==> src/rtl/uart_pkg.sv <==
// Shared types and helpers for the FIFO-buffered UART transmitter.
package uart_pkg;

    typedef enum logic [2:0] {
        IDLE,
        START,
        DATA,
        PAR,
        STOP
    } tx_state_t;

    localparam int unsigned PAR_NONE = 0;
    localparam int unsigned PAR_ODD  = 1;
    localparam int unsigned PAR_EVEN = 2;

    // Clock cycles per bit, rounded to nearest.
    function automatic int unsigned baud_div(input int unsigned clk_freq,
                                             input int unsigned baud);
        return (clk_freq + baud / 2) / baud;
    endfunction

endpackage

==> src/rtl/uart_sync_fifo.sv <==
// Synchronous FIFO with occupancy count; head word is read straight from storage.
module uart_sync_fifo #(
    parameter int unsigned WIDTH = 8,
    parameter int unsigned DEPTH = 16
) (
    input  logic                     clk,
    input  logic                     rst,
    input  logic                     push,
    input  logic [WIDTH-1:0]         push_data,
    input  logic                     pop,
    output logic [WIDTH-1:0]         head,
    output logic                     full,
    output logic                     empty,
    output logic [$clog2(DEPTH):0]   count
);

    localparam int unsigned AW = $clog2(DEPTH);
    localparam int unsigned CW = AW + 1;

    logic [WIDTH-1:0] mem [DEPTH];
    logic [AW-1:0]    wr_ptr;
    logic [AW-1:0]    rd_ptr;
    logic             do_push;
    logic             do_pop;

    assign full    = (count == CW'(DEPTH));
    assign empty   = (count == '0);
    assign do_push = push && !full;
    assign do_pop  = pop && !empty;
    assign head    = mem[rd_ptr];

    always_ff @(posedge clk) begin
        if (do_push) begin
            mem[wr_ptr] <= push_data;
        end
    end

    // Pointers wrap naturally because DEPTH is a power of two.
    always_ff @(posedge clk) begin
        if (rst) begin
            wr_ptr <= '0;
            rd_ptr <= '0;
            count  <= '0;
        end else begin
            if (do_push) wr_ptr <= wr_ptr + 1'b1;
            if (do_pop)  rd_ptr <= rd_ptr + 1'b1;
            case ({do_push, do_pop})
                2'b10:   count <= count + 1'b1;
                2'b01:   count <= count - 1'b1;
                default: count <= count;
            endcase
        end
    end

endmodule

==> src/rtl/uart_tx_fifo.sv <==
// Parametrised UART transmitter fed from an internal FIFO, with a run/pause gate.
module uart_tx_fifo
    import uart_pkg::*;
#(
    parameter int unsigned CLK_FREQ   = 50_000_000,
    parameter int unsigned BAUD       = 115200,
    parameter int unsigned DATA_BITS  = 8,
    parameter int unsigned PARITY     = 0,
    parameter int unsigned STOP_BITS  = 1,
    parameter int unsigned FIFO_DEPTH = 16
) (
    input  logic                          clk,
    input  logic                          rst,
    input  logic [DATA_BITS-1:0]          in_data,
    input  logic                          in_valid,
    output logic                          in_ready,
    input  logic                          tx_enable,
    output logic                          txd,
    output logic                          busy,
    output logic [$clog2(FIFO_DEPTH):0]   fifo_count
);

    localparam int unsigned DIV = baud_div(CLK_FREQ, BAUD);
    localparam int unsigned TW  = $clog2(DIV + 1);
    localparam int unsigned IW  = 4;

    tx_state_t              state;
    tx_state_t              state_next;
    logic [TW-1:0]          timer;
    logic [IW-1:0]          bit_idx;
    logic [DATA_BITS-1:0]   shreg;
    logic                   par_bit;
    logic [DATA_BITS-1:0]   head;
    logic                   full;
    logic                   empty;
    logic                   pop;
    logic                   bit_done;
    logic                   can_pop;

    uart_sync_fifo #(
        .WIDTH (DATA_BITS),
        .DEPTH (FIFO_DEPTH)
    ) u_fifo (
        .clk       (clk),
        .rst       (rst),
        .push      (in_valid),
        .push_data (in_data),
        .pop       (pop),
        .head      (head),
        .full      (full),
        .empty     (empty),
        .count     (fifo_count)
    );

    assign in_ready = !full;
    assign busy     = (state != IDLE);
    assign bit_done = (timer == TW'(DIV - 1));
    assign can_pop  = !empty && tx_enable;

    always_ff @(posedge clk) begin
        if (rst) state <= IDLE;
        else     state <= state_next;
    end

    always_comb begin
        state_next = state;
        pop        = 1'b0;
        txd        = 1'b1;
        case (state)
            IDLE: begin
                if (can_pop) begin
                    state_next = START;
                    pop        = 1'b1;
                end
            end
            START: begin
                txd = 1'b0;
                if (bit_done) state_next = DATA;
            end
            DATA: begin
                txd = shreg[0];
                if (bit_done && bit_idx == IW'(DATA_BITS - 1))
                    state_next = (PARITY != PAR_NONE) ? PAR : STOP;
            end
            PAR: begin
                txd = par_bit;
                if (bit_done) state_next = STOP;
            end
            STOP: begin
                // Last stop cycle chains straight into the next frame when possible.
                if (bit_done && bit_idx == IW'(STOP_BITS - 1)) begin
                    if (can_pop) begin
                        state_next = START;
                        pop        = 1'b1;
                    end else begin
                        state_next = IDLE;
                    end
                end
            end
            default: state_next = IDLE;
        endcase
    end

    always_ff @(posedge clk) begin
        if (rst) begin
            timer   <= '0;
            bit_idx <= '0;
            shreg   <= '0;
            par_bit <= 1'b0;
        end else begin
            if (state == IDLE || bit_done) timer <= '0;
            else                           timer <= timer + 1'b1;

            // Index counts bits within DATA or STOP and restarts on any state change.
            if (bit_done) begin
                if (state_next == state) bit_idx <= bit_idx + 1'b1;
                else                     bit_idx <= '0;
            end

            if (pop) begin
                shreg   <= head;
                par_bit <= (PARITY == PAR_ODD) ? ~(^head) : ^head;
            end else if (state == DATA && bit_done) begin
                shreg <= shreg >> 1;
            end
        end
    end

endmodule

==> config.mk <==
export PLATFORM = ihp-sg13g2
export DESIGN_NAME = uart_tx_fifo
export DESIGN_NICKNAME = d
export VERILOG_FILES = /design/src/rtl/uart_pkg.sv /design/src/rtl/uart_sync_fifo.sv /design/src/rtl/uart_tx_fifo.sv
export SDC_FILE = /design/constraint.sdc
export NUM_CORES = 1
export LEC_CHECK = 0
export BUFFER_PORTS_ARGS = -buffer_cell sg13g2_buf_2
export CAP_MARGIN = 15
export CORE_MARGIN = 30
export CORE_UTILIZATION = 40
export DETAILED_ROUTE_END_ITERATION = 6
export HOLD_SLACK_MARGIN = 0.08
export PLACE_DENSITY_LB_ADDON = 0.15
export SLEW_MARGIN = 30
export SYNTH_ARGS = -nofsm -noshare
export SYNTH_HDL_FRONTEND = slang
export SYNTH_SLANG_ARGS = --single-unit
==> constraint.sdc <==
create_clock -name clk -period 1.4 [get_ports clk]
set_input_delay 0.21 -clock clk [delete_from_list [all_inputs] [get_ports clk]]
set_output_delay 0.21 -clock clk [all_outputs]
set_load 0.01 [all_outputs]
==> ihp-sg13g2_excerpts/config.mk <==
# From ihp-sg13g2/config.mk (excerpt)
# The design's config.mk overrides what is set with ?=.
export DONT_USE_CELLS += \
sg13g2_lgcp_1 \
sg13g2_sighold \
sg13g2_slgcp_1 \
sg13g2_dfrbp_2
export IO_PLACER_V ?= Metal2
export IO_PLACER_H ?= Metal3
export CORE_MARGIN ?= 17.5
export PLACE_DENSITY ?= 0.65
export MIN_ROUTING_LAYER    ?= Metal2
export MAX_ROUTING_LAYER    ?= Metal5
==> ihp-sg13g2_excerpts/tech.lef <==
# From ihp-sg13g2/lef/sg13g2_tech.lef (excerpt)
LAYER Metal2
  TYPE ROUTING ;
  DIRECTION VERTICAL ;
  PITCH 0.48 ;
  WIDTH 0.20 ;
END Metal2
LAYER Metal3
  TYPE ROUTING ;
  DIRECTION HORIZONTAL ;
  PITCH 0.42 ;
  WIDTH 0.20 ;
END Metal3
LAYER Metal4
  TYPE ROUTING ;
  DIRECTION VERTICAL ;
  PITCH 0.48 ;
  WIDTH 0.20 ;
END Metal4
LAYER Metal5
  TYPE ROUTING ;
  DIRECTION HORIZONTAL ;
  PITCH 0.42 ;
  WIDTH 0.20 ;
END Metal5
# From ihp-sg13g2/lef/sg13g2_stdcell.lef (excerpt)
SITE CoreSite
  CLASS CORE ;
  SIZE 0.48 BY 3.78 ;
END CoreSite
==> ihp-sg13g2_excerpts/setRC.tcl <==
# From ihp-sg13g2/setRC.tcl (excerpt)
# Resistance in kohm and capacitance in pF, per um of wire. Final timing uses extracted values instead.
set_layer_rc -layer Metal2 -resistance 2.53519E-03 -capacitance 1.69121E-04
set_layer_rc -layer Metal3 -resistance 1.54329E-03 -capacitance 1.82832E-04
set_layer_rc -layer Metal4 -resistance 6.31424E-04 -capacitance 1.66454E-04
set_layer_rc -layer Metal5 -resistance 6.84051E-04 -capacitance 8.57431E-05
set_wire_rc -signal -resistance 2.07259E-03 -capacitance 1.73072E-04
set_wire_rc -clock -resistance 2.48603E-03 -capacitance 1.44812E-04
==> ihp-sg13g2_excerpts/cells.lib <==
/* Excerpt of the cell library that the flow read, with its values unchanged. It holds, for a
   selection of cell families, the type with the most instances after synthesis of the first run. It
   also covers part of the worst setup path after synthesis of the first run. Delay tables are given
   for some arcs of that path, cut to the rows and columns near its slews and loads. Where several
   tables fit an arc's edges, the slowest sets its delay; tables that set no delay on this path are
   left out. Other cells, attributes and tables are omitted. */
/* ihp-sg13g2/lib/sg13g2_stdcell_typ_1p20V_25C.lib */
library (sg13g2_stdcell_typ_1p20V_25C) {
  delay_model : table_lookup;
  capacitive_load_unit (1,pf);
  leakage_power_unit : "1pW";
  time_unit : "1ns";
  voltage_unit : "1V";
  input_threshold_pct_fall : 50;
  input_threshold_pct_rise : 50;
  nom_temperature : 25;
  nom_voltage : 1.2;
  output_threshold_pct_fall : 50;
  output_threshold_pct_rise : 50;
  slew_lower_threshold_pct_fall : 20;
  slew_lower_threshold_pct_rise : 20;
  slew_upper_threshold_pct_fall : 80;
  slew_upper_threshold_pct_rise : 80;
  operating_conditions (sg13g2_stdcell_typ_1p20V_25C) {
    process : 1;
    temperature : 25;
    voltage : 1.2;
  }
  lu_table_template (TIMING_DELAY_7x7ds1) {
    variable_1 : input_net_transition;
    variable_2 : total_output_net_capacitance;
  }
  cell (sg13g2_a221oi_1) {
    area : 14.5152;
    pin (Y) {
      direction : "output";
      function : "!((A1*A2)+(B1*B2)+C1)";
      timing () {
        related_pin : "B1";
        timing_sense : negative_unate;
        timing_type : combinational;
        when : "(A1 * !A2 * B2 * !C1)";
        cell_rise (TIMING_DELAY_7x7ds1) {
          index_1 ("0.0186, 0.0966");
          index_2 ("0.001, 0.0234");
          values ( \
            "0.0954356, 0.296232", \
            "0.122105, 0.32595" \
          );
        }
      }
    }
    pin (A1) {
      direction : "input";
      capacitance : 0.00296655;
    }
    pin (A2) {
      direction : "input";
      capacitance : 0.00300247;
    }
    pin (B1) {
      direction : "input";
      capacitance : 0.00292453;
    }
    pin (B2) {
      direction : "input";
      capacitance : 0.00302059;
    }
    pin (C1) {
      direction : "input";
      capacitance : 0.0028559;
    }
  }
  cell (sg13g2_buf_1) {
    area : 7.2576;
    cell_leakage_power : 110.317;
    pin (X) {
      direction : "output";
      function : "A";
    }
    pin (A) {
      direction : "input";
      capacitance : 0.00226339;
    }
  }
  cell (sg13g2_buf_2) {
    area : 9.072;
    pin (X) {
      direction : "output";
      function : "A";
      timing () {
        related_pin : "A";
        timing_sense : positive_unate;
        timing_type : combinational;
        cell_rise (TIMING_DELAY_7x7ds1) {
          index_1 ("0.0186, 0.0966, 0.174");
          index_2 ("0.001, 0.0468");
          values ( \
            "0.0560683, 0.126202", \
            "0.0935084, 0.164723", \
            "0.117733, 0.190429" \
          );
        }
      }
    }
    pin (A) {
      direction : "input";
      capacitance : 0.00261926;
    }
  }
  cell (sg13g2_dfrbpq_1) {
    area : 48.9888;
    cell_leakage_power : 510.516;
    pin (Q) {
      direction : "output";
      function : "IQ";
      timing () {
        related_pin : "CLK";
        timing_sense : non_unate;
        timing_type : rising_edge;
        cell_rise (TIMING_DELAY_7x7ds1) {
          index_1 ("0.0186, 0.0966, 0.174");
          index_2 ("0.001, 0.0234, 0.039");
          values ( \
            "0.156312, 0.221556, 0.264872", \
            "0.193883, 0.259702, 0.303134", \
            "0.219552, 0.28525, 0.328671" \
          );
        }
      }
    }
    pin (CLK) {
      direction : "input";
      capacitance : 0.00276968;
    }
    pin (D) {
      direction : "input";
      capacitance : 0.00141962;
    }
    pin (RESET_B) {
      direction : "input";
      capacitance : 0.00508666;
    }
    ff (IQ,IQN) {
      clear : "RESET_B'";
      clocked_on : "CLK";
      next_state : "D";
    }
  }
  cell (sg13g2_mux2_1) {
    area : 18.144;
    cell_leakage_power : 246.339;
    pin (X) {
      direction : "output";
      function : "(!S*A0)+(S*A1)";
    }
    pin (A0) {
      direction : "input";
      capacitance : 0.00278055;
    }
    pin (A1) {
      direction : "input";
      capacitance : 0.00288461;
    }
    pin (S) {
      direction : "input";
      capacitance : 0.00505031;
    }
  }
  cell (sg13g2_mux4_1) {
    area : 38.1024;
    pin (X) {
      direction : "output";
      function : "(A0*(!S0*!S1))+(A1*(S0*!S1))+(A2*(!S0*S1))+(A3*(S0*S1))";
      timing () {
        related_pin : "S0";
        timing_sense : negative_unate;
        timing_type : combinational;
        when : "(A2 * !A3 * S1)";
        cell_fall (TIMING_DELAY_7x7ds1) {
          index_1 ("0.0966, 0.174");
          index_2 ("0.001, 0.0234");
          values ( \
            "0.234428, 0.315231", \
            "0.259685, 0.3404" \
          );
        }
      }
    }
    pin (A0) {
      direction : "input";
      capacitance : 0.0027824;
    }
    pin (A1) {
      direction : "input";
      capacitance : 0.00275974;
    }
    pin (A2) {
      direction : "input";
      capacitance : 0.00278105;
    }
    pin (A3) {
      direction : "input";
      capacitance : 0.00284281;
    }
    pin (S0) {
      direction : "input";
      capacitance : 0.00824878;
    }
    pin (S1) {
      direction : "input";
      capacitance : 0.00501805;
    }
  }
  cell (sg13g2_nor2_1) {
    area : 7.2576;
    cell_leakage_power : 82.9235;
    pin (Y) {
      direction : "output";
      function : "!(A+B)";
    }
    pin (A) {
      direction : "input";
      capacitance : 0.00304068;
    }
    pin (B) {
      direction : "input";
      capacitance : 0.00291906;
    }
  }
  cell (sg13g2_o21ai_1) {
    area : 9.072;
    pin (Y) {
      direction : "output";
      function : "!((A1+A2)*B1)";
      timing () {
        related_pin : "A1";
        timing_sense : negative_unate;
        timing_type : combinational;
        cell_fall (TIMING_DELAY_7x7ds1) {
          index_1 ("0.0186, 0.0966, 0.174");
          index_2 ("0.001, 0.0234, 0.039");
          values ( \
            "0.0463427, 0.141384, 0.206096", \
            "0.0732122, 0.176555, 0.241735", \
            "0.089886, 0.206298, 0.274053" \
          );
        }
      }
    }
    pin (A1) {
      direction : "input";
      capacitance : 0.00337155;
    }
    pin (A2) {
      direction : "input";
      capacitance : 0.0033406;
    }
    pin (B1) {
      direction : "input";
      capacitance : 0.00320963;
    }
  }
  cell (sg13g2_xnor2_1) {
    area : 14.5152;
    pin (Y) {
      direction : "output";
      function : "!(A^B)";
      timing () {
        related_pin : "B";
        timing_sense : positive_unate;
        timing_type : combinational;
        when : "A";
        cell_rise (TIMING_DELAY_7x7ds1) {
          index_1 ("0.0186, 0.0966");
          index_2 ("0.001, 0.0234");
          values ( \
            "0.0680719, 0.134896", \
            "0.100331, 0.168662" \
          );
        }
      }
    }
    pin (A) {
      direction : "input";
      capacitance : 0.00562179;
    }
    pin (B) {
      direction : "input";
      capacitance : 0.00508831;
    }
  }
}
Yosys cells after proc, flatten, opt, wreduce, memory -nomap -nowiden. Memory sizes are Yosys's and may differ from the RTL's. A register that Yosys moved wholly into a read port is not among the register bits. Cells that the tools add are included. W data, S select, Z words.

Input port bits: 12. Output and inout port bits: 8. Flip-flop bits (word level): 38. RAM bits: 128. Memories: 1. Logic and storage cells: 61.

Memories: u_fifo.mem (depth 16, bits a word 8, rd ports 1, clocked after Yosys merged registers in 1, wr ports 1, line uart_sync_fifo.sv:20) `logic [WIDTH-1:0] mem [DEPTH];`.

Reduce and logical (&&, ||, !) cells: 17. Multiplexer cells: 19. Add/sub/neg operators: 6. Eq/ne operators: 10.

Operator list (count): $mux W8 (2); $mux W3 (5); $pmux W3 S5 (1); $add A4 B1 Y4 const B (3); $mux W4 (3); $pmux W5 S2 (1); $add A9 B1 Y9 const B (1); $eq A9 B9 Y1 const B (1); $reduce_xor A8 Y1 (1); $eq A3 B2 Y1 const B (2); $logic_and A1 B1 Y1 (6); $add A5 B1 Y5 const B (1); $eq A5 B5 Y1 const B (1); $logic_not A5 Y1 (1); $mux W1 (5); $sub A5 B1 Y5 const B (1); $eq A4 B3 Y1 const B (1); $logic_not A4 Y1 (1); $reduce_bool A2 Y1 (2); $eq A3 B1 Y1 const B (1); $eq A3 B3 Y1 (1); $eq A3 B3 Y1 const B (1); $logic_not A3 Y1 (1); $pmux W1 S3 (1); 7 further kinds (8).

Depth between registers and ports, before layout. Gate-level depths: netlist of the first run.

Depth in word-level cells: 9. Depth in mapped cells: 10. Mapped depth without buffers: 7.

Hierarchy. Synthesis of the first run repeated with hierarchy kept, for this count alone.

Cells, all modules: 655. Area total of the unflattened synthesis: 15193.0 um^2.

By module, submodules not included: uart_sync_fifo (instances 1, area an instance 12538.7 um^2, sequential area each 7103.4 um^2, cells each 495); uart_tx_fifo (instances 1, area an instance 2654.3 um^2, sequential area each 1224.7 um^2, cells each 160).

Worst setup path before layout of the first run. OpenSTA, ideal clock, no wires.

Path type: register to register. Start point: register (tool-made name). End point: register par_bit. Setup slack: -73 ps. Setup time: 123 ps. Stages on the path, launching flop included: 10. Buffers on the path: 2. Data required time: 1277 ps. Data arrival time: 1350 ps. Period minus slack after synthesis: 1473 ps. Path through: dfrbpq_1 buf_2 buf_4 mux4_1 mux2_1 xnor2_1 a221oi_1 xor2_1 xnor2_1 o21ai_1.

RTL lines: end signal, assigned (line uart_tx_fifo.sv:122) `par_bit <= (PARITY == PAR_ODD) ? ~(^head) : ^head;`; end, declared (line uart_tx_fifo.sv:32) `logic par_bit;`.

The excerpt's cells in the synthesized netlist of the first run.
Instances and area: dfrbpq_1 (count 170, total area 8328.1 um^2); mux2_1 (count 139, total area 2522.0 um^2); nor2_1 (count 43, total area 312.1 um^2); mux4_1 (count 34, total area 1295.5 um^2); buf_1 (count 26, total area 188.7 um^2); xnor2_1 (count 18, total area 261.3 um^2); buf_2 (count 13, total area 117.9 um^2); o21ai_1 (count 10, total area 90.7 um^2); a221oi_1 (count 1, total area 14.5 um^2); other types (28) (count 170, total area 1855.7 um^2); total (count 624, total area 14986.5 um^2).

Cell delays on the worst setup path before layout of the first run. OpenSTA, ideal clock, no wires.

Path type: register to register. Clock arrival at the launching flip-flop: 0.0000 ns.

Arc by arc: dfrbpq_1 (arc CLK to Q, edge in and out rise to rise, input slew 0.0000 ns, fanout 1, load 0.0027 pF, arc delay 0.1522 ns); buf_2 (arc A to X, edge in and out rise to rise, input slew 0.0235 ns, fanout 5, load 0.0312 pF, arc delay 0.1048 ns); buf_4 (arc A to X, edge in and out rise to rise, input slew 0.0739 ns, fanout 10, load 0.0983 pF, arc delay 0.1802 ns); mux4_1 (arc S0 to X, edge in and out rise to fall, input slew 0.1120 ns, fanout 1, load 0.0028 pF, arc delay 0.2461 ns); mux2_1 (arc A1 to X, edge in and out fall to fall, input slew 0.0385 ns, fanout 2, load 0.0079 pF, arc delay 0.1283 ns); xnor2_1 (arc B to Y, edge in and out fall to fall, input slew 0.0494 ns, fanout 1, load 0.0029 pF, arc delay 0.0925 ns); a221oi_1 (arc B1 to Y, edge in and out fall to rise, input slew 0.0412 ns, fanout 1, load 0.0052 pF, arc delay 0.1411 ns); xor2_1 (arc B to X, edge in and out rise to rise, input slew 0.1360 ns, fanout 1, load 0.0051 pF, arc delay 0.1410 ns); xnor2_1 (arc B to Y, edge in and out rise to rise, input slew 0.0741 ns, fanout 1, load 0.0035 pF, arc delay 0.0985 ns); o21ai_1 (arc A1 to Y, edge in and out rise to fall, input slew 0.0676 ns, fanout 1, load 0.0014 pF, arc delay 0.0652 ns).

Data arrival time: 1.3499 ns. Data required time: 1.2771 ns. Setup slack: -0.0728 ns.

==> metrics.md, run 1 <==
| Metric | Value |
|---|---|
| Maximum vdd ir drop | 0.007449 V |
| Number of cells traversed by the worst hold path | 3 |
| DRT antenna net count | 0 |
| Fraction of final layout cells sized beyond drive strength 1 | 15.15% |
| H-Tree Level Count | 5 |
| Skew-Pair Late Insertion Delay | 0.37 ns |
| Root cell of the clock tree | buf_8 |
| Type of the worst setup path | flop to flop |
| Final routed wire length divided by cell count | 29.08 um |
| Min Tclk post-route | 1.530 ns |
| Full die area | 64,300 um^2 |
| Largest fanout on the critical path | 6 |
| Max_cap viols | 0 |
| Setup repair after global routing missed its margin | true |
| Post-detailed-route DRC marker count | 0 |
| Hold worst-path end | u_fifo.mem[5][2] |
| Most common cell after layout, fill and taps aside | tiehi |
| F_max | 653.8 MHz |
| Leakage Power | 1272 nW |
| CTS tree | built |
| Type of element launching the critical path | flop |
| Initial antenna violation count | 0 |
| Slack of the worst reg-to-reg path | -0.13 ns |
| Final Util | 50.88% |
| Worst endpoint data arrival time | 1.76 ns |
| Worst-case setup margin in the final layout | -0.1295 ns |
| Maximum number of buffers from clock root to sink | 3 |
| Sequential cell area fraction in the yosys report | 55.57% |
| GRT Total Usage | 5.589% |
| Syn Area/Cell | 24.02 um^2 |
| Tap Count | 0 |
| Violations in the final reports | fanout limit, setup timing |
| Non-filler cells in the finished layout | 944 |
| Inserted Clock Buffers | 49 |
| Nets | 948 |
| Core area | 37,200 um^2 |
| First-pass GRT wire length | 41.04 mm |
| Global placement routability congestion | 0.4845 |
| DP Wirelength | 19.69 mm |
| Global route total overflow | 0 |
| Relative slew slack | 90.50% |
| Count of cell types in the netlist | 37 |
| N_diodes | 0 |
| Port Buf Inserts | 19 |
| Status | finished with violations |
| Routed via count divided by cell count | 5.674 |
| CP Capture Type | flop |
| Worst reg2reg endpoint | par_bit |
| DR pass1 iterations | 4 |
| Final wirelength | 27.45 mm |
| Die height | 253.6 um |
| Via count | 5,356 |
| Power Dens Cells | 831.2 nW/um^2 |
| Cell type of the slowest stage on the worst timing path | dfrbpq_2 |
| Pin count of the biggest net entering global routing | 17 |
| Horizontal extent of the die | 253.6 um |
| Origin of the worst min-delay path | in_data[2] |
| Starting DRT DRC Count | 195 |
| Required time of the critical path | 1.63 ns |
| Fill cells | 2,017 |
| Depth of the worst register-to-register path | 9 |
| Sequence of cells on the critical path | buf_16, buf_16, mux4_1, a22oi_1, and2_1, xor2_1, xnor2_1, xnor2_1, o21ai_1 |
| Initial Util | 40.29% |
| Area grow syn2layout | 26.28% |
| Largest stage delay, worst path | 0.24 ns |
| Final-report setup violation count | 1 |
| Number of slew-limit violations in the final report | 0 |
| Clock input transition at the sequential cells of the worst setup and hold paths | 0.03 ns |
| # clock sinks | 170 |
| Syn Std Cell Area | 14,990 um^2 |
| Placed cell count | 854 |
| Site Rows | 51 |
| Warnings, synthesis | 1 |
| Cell count after synthesis | 624 |
| Most frequent cells in the layout | 170 x tiehi, 168 x dfrbpq_1, 139 x mux2_1 |
| Clock skew | 0.007446 ns |
| Top Ports | 20 |
| Number of max-fanout violations in the final report | 1 |
| Type of the tightest min-delay check | input pin to flop |
| Number of global-route vias before repair | 5,716 |
| #FFs+latches synth | 170 |
| Fraction of the cycle the final worst path needs | 109.3% |
| Final hold violation count | 0 |
| Worst slew pin tran | 0.2381 ns |
[logic make-up after synthesis]
| group | synth area share [%] |
|---|---|
| muxes | 25.47 |
| and+or+nand+nor | 8.269 |
| DFF | 55.57 |
| xor gates and xnor gates | 3.003 |
| AOI/OAI and AO/OA | 2.806 |
| buffers and inverters | 4.831 |
| other | 0.04843 |
[routing by layer]
layer	vias up	wire length [um]	track usage, %	part of all wire (%)
Metal5	-	6	0	0.022
Metal4	2	787	0	2.9
Metal3	79	11630	8.750	42
Metal2	2429	15030	14.16	55
Metal1	2846	-	-	-
[power breakdown]
part	total, mW	switching (mW)	internal [mW]
combinational	2.76	1.26	1.50
clock	5.02	1.61	3.41
sequential	7.95	0.321	7.63
[synthesized netlist by cell type, drive strengths merged]
master | instances | share of area, %
a21oi | 14 | 0.88
nor2b | 11 | 0.67
xnor2 | 18 | 1.7
nor4 | 4 | 0.36
and3 | 3 | 0.25
a21o | 4 | 0.35
nand2b | 3 | 0.18
dfrbpq | 170 | 56
a22oi | 12 | 0.87
mux4 | 34 | 8.6
or4 | 1 | 0.11
xor2 | 13 | 1.3
nand3b | 5 | 0.42
nand3 | 10 | 0.61
buf | 60 | 4.5
or2 | 2 | 0.12
nand4 | 6 | 0.44
nor2 | 44 | 2.2
inv | 6 | 0.23
nand2 | 24 | 1.2
or3 | 3 | 0.25
tiehi | 1 | 0.048
and2 | 16 | 0.97
mux2 | 139 | 17
o21ai | 10 | 0.61
a221oi | 1 | 0.097
nor3 | 9 | 0.54
dlygate4sd2 | 1 | 0.097
[registers in the layout, indices dropped and copies added (netlist names), named ones only]
| signal | flops |
|---|---|
| u_fifo.mem | 128 |
| timer | 9 |
| shreg | 8 |
| u_fifo.count | 5 |
| bit_idx | 4 |
| u_fifo.rd_ptr | 4 |
| u_fifo.wr_ptr | 4 |
| state | 3 |
| par_bit | 1 |
[how the worst max path moves through the flow]
| stage | startpoint | to | depth (start not counted) |
|---|---|---|---|
| CTS | flop | par_bit | 8 |
| global route | flop | par_bit | 8 |
| global placement | flop | par_bit | 9 |
| floorplan | flop | par_bit | 9 |
| finish | flop | par_bit | 9 |
| detailed placement | flop | par_bit | 9 |
[what timing repair did]
item	CTS	global route
resized for setup	10	26
endpoints found under the hold margin	12	0
pin swaps	8	22
setup endpoints to repair	7	33
hold buffers	7	0
setup buffers	8	16
cloned	0	0
[critical path: cells and delay by family (launching register included)]
kind | cells | cell delay, ns
flops | 1 | 0.24
mux | 1 | 0.21
simple gates | 1 | 0.16
xor+xnor | 3 | 0.36
buf+inv | 2 | 0.18
compound gates | 2 | 0.25
[area by class of cell]
type	instances	area [um^2]	area share [%]
inverters	6	34.47	0.1821
tie cells	170	1234	6.519
clock inverters	10	54.43	0.2876
multi-input cells	386	6015	31.78
flip-flops and latches	170	8332	44.02
repair buffers	153	1753	9.261
clock buffers	49	1504	7.947
[metrics by stage]
step	TNS (ns)	area, um^2	power, mW	hold slack, ns	worst slack, ns
floorplan	-0.02726	16260	9.773	0.2744	-0.02726
global placement	-0.3075	16820	10.55	0.2846	-0.1820
detailed placement	-0.4711	16820	10.59	0.2975	-0.1754
CTS	-0.2120	18620	15.70	0.1915	-0.1106
global route	-1.382	18930	16.35	0.1972	-0.2001
finish	-0.1295	18930	15.73	0.2061	-0.1295
No activity file was read; power rests on OpenSTA's default activity.
==> run 2, diff against run 1 <==
--- a/config.mk
+++ b/config.mk
@@ -5,10 +5,12 @@
 export SDC_FILE = /design/constraint.sdc
 export NUM_CORES = 1
 export LEC_CHECK = 0
+export ABC_AREA = 1
 export BUFFER_PORTS_ARGS = -buffer_cell sg13g2_buf_2
 export CAP_MARGIN = 15
 export CORE_MARGIN = 30
 export CORE_UTILIZATION = 40
+export CTS_BUF_LIST = sg13g2_buf_8 sg13g2_buf_16
 export DETAILED_ROUTE_END_ITERATION = 6
 export HOLD_SLACK_MARGIN = 0.08
 export PLACE_DENSITY_LB_ADDON = 0.15
==> metrics.md, run 2 <==
| Metric | Value |
|---|---|
| Worst reg2reg endpoint | par_bit (unchanged) |
| Min Tclk post-route | 1.444 ns (was 1.530 ns) |
| Violations in the final reports | fanout limit, setup timing (unchanged) |
| Most area-consuming cells after synthesis | dfrbpq_1 55%, nand2_1 12%, o21ai_1 11%, nand3_1 3.5%, a21oi_1 3.4% (was dfrbpq_1 56%, mux2_1 17%, mux4_1 8.6%, nor2_1 2.1%, xnor2_1 1.7%) |
| #FFs+latches synth | 170 (unchanged) |
| Relative slew slack | 86.52% (was 90.50%) |
| Placed Instance Area | 17,500 um^2 (was 16,820 um^2) |
| Most common cell in the netlist | nand2_1 (was dfrbpq_1) |
| Placed cell count | 1,271 (was 854) |
| Number of global-route vias before repair | 7,266 (was 5,716) |
| Reg with most FFs | u_fifo.mem (unchanged) |
| Area grow syn2layout | 28.43% (was 26.28%) |
| Warnings, synthesis | 1 (unchanged) |
| Fill cells | 2,187 (was 2,017) |
| Depth of the worst register-to-register path | 14 (was 9) |
| Horizontal extent of the die | 255.3 um (was 253.6 um) |
| Number of cells traversed by the worst hold path | 3 (unchanged) |
| N_diodes | 0 (unchanged) |
| Number of flip-flops in the largest register | 128 (unchanged) |
| Routed via count divided by cell count | 5.369 (was 5.674) |
| Core area | 37,570 um^2 (was 37,200 um^2) |
| Sequence of cells on the critical path | buf_8, buf_16, buf_8, a21oi_1, o21ai_1, nand3_1, nand3_1, nand2_2, xor2_1, xnor2_1, nand2_1, nand2_1, nor2_1, nor2_1 (was buf_16, buf_16, mux4_1, a22oi_1, and2_1, xor2_1, xnor2_1, xnor2_1, o21ai_1) |
| Global placement routability congestion | 0.4942 (was 0.4845) |
| Internal power | 12.12 mW (was 12.54 mW) |
| Final hold violation count | 0 (unchanged) |
| Maximum vdd ir drop | 0.01976 V (was 0.007449 V) |
| Global route total overflow | 0 (unchanged) |
| Proportion of netlist area held by the largest area contributor | 54.60% (was 55.57%) |
| Type of the worst setup path | flop to flop (unchanged) |
| Full die area | 65,170 um^2 (was 64,300 um^2) |
| Worst-case setup margin in the final layout | -0.04407 ns (was -0.1295 ns) |
| Primary flip-flop cell chosen by synthesis mapping | dfrbpq_1 (unchanged) |
| Site Rows | 51 (unchanged) |
| Cell count after synthesis | 995 (was 624) |
| Cell type of the slowest stage on the worst timing path | dfrbpq_2 (unchanged) |
| CTS tree | built (unchanged) |
| H-Tree Level Count | 5 (unchanged) |
| Power Dens Cells | 796.7 nW/um^2 (was 831.2 nW/um^2) |
| CP Capture Type | flop (unchanged) |
| Slack of the worst reg-to-reg path | -0.04 ns (was -0.13 ns) |
| Leakage Power | 1227 nW (was 1272 nW) |
| Origin of the worst min-delay path | in_data[4] (was in_data[2]) |
| Final design instance area without fill | 19,590 um^2 (was 18,930 um^2) |
| Tap Count | 0 (unchanged) |
| First-pass GRT wire length | 46.35 mm (was 41.04 mm) |
| DRT antenna net count | 0 (unchanged) |
| Via count | 7,232 (was 5,356) |
| Skew-Pair Late Insertion Delay | 0.37 ns (about the same) |
| Synth cell count leaders | 243 x nand2_1, 185 x o21ai_1, 170 x dfrbpq_1 (was 170 x dfrbpq_1, 139 x mux2_1, 43 x nor2_1) |
| Maximum number of buffers from clock root to sink | 3 (unchanged) |
| Sequential cell area fraction in the yosys report | 54.60% (was 55.57%) |
| Final-report setup violation count | 1 (unchanged) |
| Port Buf Inserts | 19 (unchanged) |
| Worst endpoint data arrival time | 1.70 ns (was 1.76 ns) |
| F_max | 692.5 MHz (was 653.8 MHz) |
| Clock skew | 0.007845 ns (was 0.007446 ns) |
| Net switching power | 3.490 mW (was 3.195 mW) |
| Largest stage delay, worst path | 0.23 ns (was 0.24 ns) |
| Starting DRT DRC Count | 274 (was 195) |
| Switch share | 22.36% (was 20.31%) |
| Status | finished with violations (unchanged) |
| Pin count of the biggest net entering global routing | 17 (unchanged) |
| Fraction of the cycle the final worst path needs | 103.1% (was 109.3%) |
| Nets | 1,351 (was 948) |
| Share of power burned in the clock network | 32.2% (was 31.9%) |
| Initial antenna violation count | 0 (unchanged) |
| Type of the tightest min-delay check | input pin to flop (unchanged) |
| Worst slew pin tran | 0.3380 ns (was 0.2381 ns) |
| Initial Util | 40.60% (was 40.29%) |
| Placement-stage worst setup slack | -0.1938 ns (was -0.1754 ns) |
| Hold worst-path end | u_fifo.mem[1][4] (was u_fifo.mem[5][2]) |
| Most common cell after layout, fill and taps aside | nand2_1 (was tiehi) |
| Type of element launching the critical path | flop (unchanged) |
| Largest delay contributor family on the critical path | simple AND/OR/NAND/NOR gates (was XOR/XNOR gates) |
| Syn Area/Cell | 15.33 um^2 (was 24.02 um^2) |
| Setup repair after global routing missed its margin | true (unchanged) |
| Max_cap viols | 0 (unchanged) |
| Number of slew-limit violations in the final report | 0 (unchanged) |
| Relative contribution of sequential cells to total power | 49.7% (was 50.5%) |
| Fraction of final layout cells sized beyond drive strength 1 | 14.70% (was 15.15%) |
| Root cell of the clock tree | buf_8 (unchanged) |
| Final wirelength | 29.63 mm (was 27.45 mm) |
| Syn Std Cell Area | 15,250 um^2 (was 14,990 um^2) |
| Inserted Clock Buffers | 49 (unchanged) |
| GRT Total Usage | 6.040% (was 5.589%) |
| Most frequent cells in the layout | 223 x nand2_1, 185 x o21ai_1, 170 x tiehi (was 170 x tiehi, 168 x dfrbpq_1, 139 x mux2_1) |
| CP bufs+invs | 3 (was 2) |
| Count of cell types in the netlist | 30 (was 37) |
| DP Wirelength | 22.37 mm (was 19.69 mm) |
| Top Ports | 20 (unchanged) |
| Top flop regs | u_fifo.mem (128), timer (9), shreg (8) (unchanged) |
| # clock sinks | 170 (unchanged) |
| Required time of the critical path | 1.65 ns (was 1.63 ns) |
| Number of max-fanout violations in the final report | 1 (unchanged) |
| Logic pwr share | 18.1% (was 17.6%) |
| Non-filler cells in the finished layout | 1,347 (was 944) |
| Final routed wire length divided by cell count | 22.00 um (was 29.08 um) |
| Post-synth top area cell | dfrbpq_1 (unchanged) |
| Die height | 255.3 um (was 253.6 um) |
| Post-detailed-route DRC marker count | 0 (unchanged) |
| Largest fanout on the critical path | 7 (was 6) |
| Total Negative Setup Slacks | -0.04407 ns (was -0.1295 ns) |
| Clock input transition at the sequential cells of the worst setup and hold paths | 0.03 ns (about the same) |
| DR pass1 iterations | 4 (unchanged) |
[run 2: area by class of cell]
cell class              instances  area [um^2]  area share (%)
tie cells                     170         1234           6.298
clock inverters                10        54.43          0.2779
multi-input cells             681         5986           30.55
clock buffers                  49         1504           7.678
inverters                      87        497.1           2.538
flip-flops and latches        170         8337           42.56
repair buffers                180         1978           10.10
[run 2: worst reg2reg max path: cells and delay by family (launching register included)]
kind | cells | stage delay, ns
simple gates | 7 | 0.41
xor+xnor | 2 | 0.28
buf+inv | 3 | 0.27
compound gates | 2 | 0.16
flops | 1 | 0.23
[run 2: cells by family (layout without fill, tap and decap cells)]
kind of cell,Yosys count,after routing,synth area share (%)
other cells,1,170,0.04758
flops,170,170,54.60
simple gates,413,413,21.70
compound gates,256,256,15.56
xor+xnor,12,12,1.142
buf+inv,143,326,6.959
[run 2: how the worst max path moves through the flow]
| stage | from | end | slack (ns) | depth (start not counted) |
|---|---|---|---|---|
| 2_1_floorplan | u_fifo.count[0] | u_fifo.count[4] | 0.03 | 12 |
| 3_3_place_gp | flop | par_bit | -0.13 | 15 |
| 3_5_place_dp | flop | par_bit | -0.19 | 15 |
| 4_1_cts | flop | par_bit | -0.008 | 13 |
| 5_1_grt | flop | par_bit | -0.14 | 13 |
| 6_report | flop | par_bit | -0.04 | 14 |
[run 2: timing repair]
item	in CTS	in global routing
pin swaps	21	26
cloned	0	0
setup buffers	8	8
hold buffers	4	0
gates resized for setup	36	36
endpoints found under the setup margin	3	23
hold endpoints to repair	5	0
[run 2: power by group through the flow]
stage,Clock [mW],Sequential [mW],Combinational (mW)
2_1_floorplan,0,7.75,1.80
3_3_place_gp,0,7.80,2.60
3_5_place_dp,0,7.81,2.61
4_1_cts,5.10,7.76,2.73
5_1_grt,5.30,7.81,3.17
6_report,5.02,7.75,2.83
[run 2: layer usage]
| metal | wire [um] | global-route usage (%) | share of wire (%) |
|---|---|---|---|
| Metal2 | 15310 | 14.30 | 52 |
| Metal3 | 13690 | 10.23 | 46 |
| Metal5 | 20 | 0 | 0.068 |
| Metal4 | 610 | 0.03970 | 2.1 |
[run 2: metrics by stage]
step,hold WS (ns),util (%),power [mW]
after floorplan,0.2570,-,9.550
after global placement,0.2766,46.58,10.40
after detailed placement,0.2801,46.58,10.42
after CTS,0.08630,51.57,15.58
after global routing,0.09074,52.14,16.27
final,0.09266,52.14,15.61
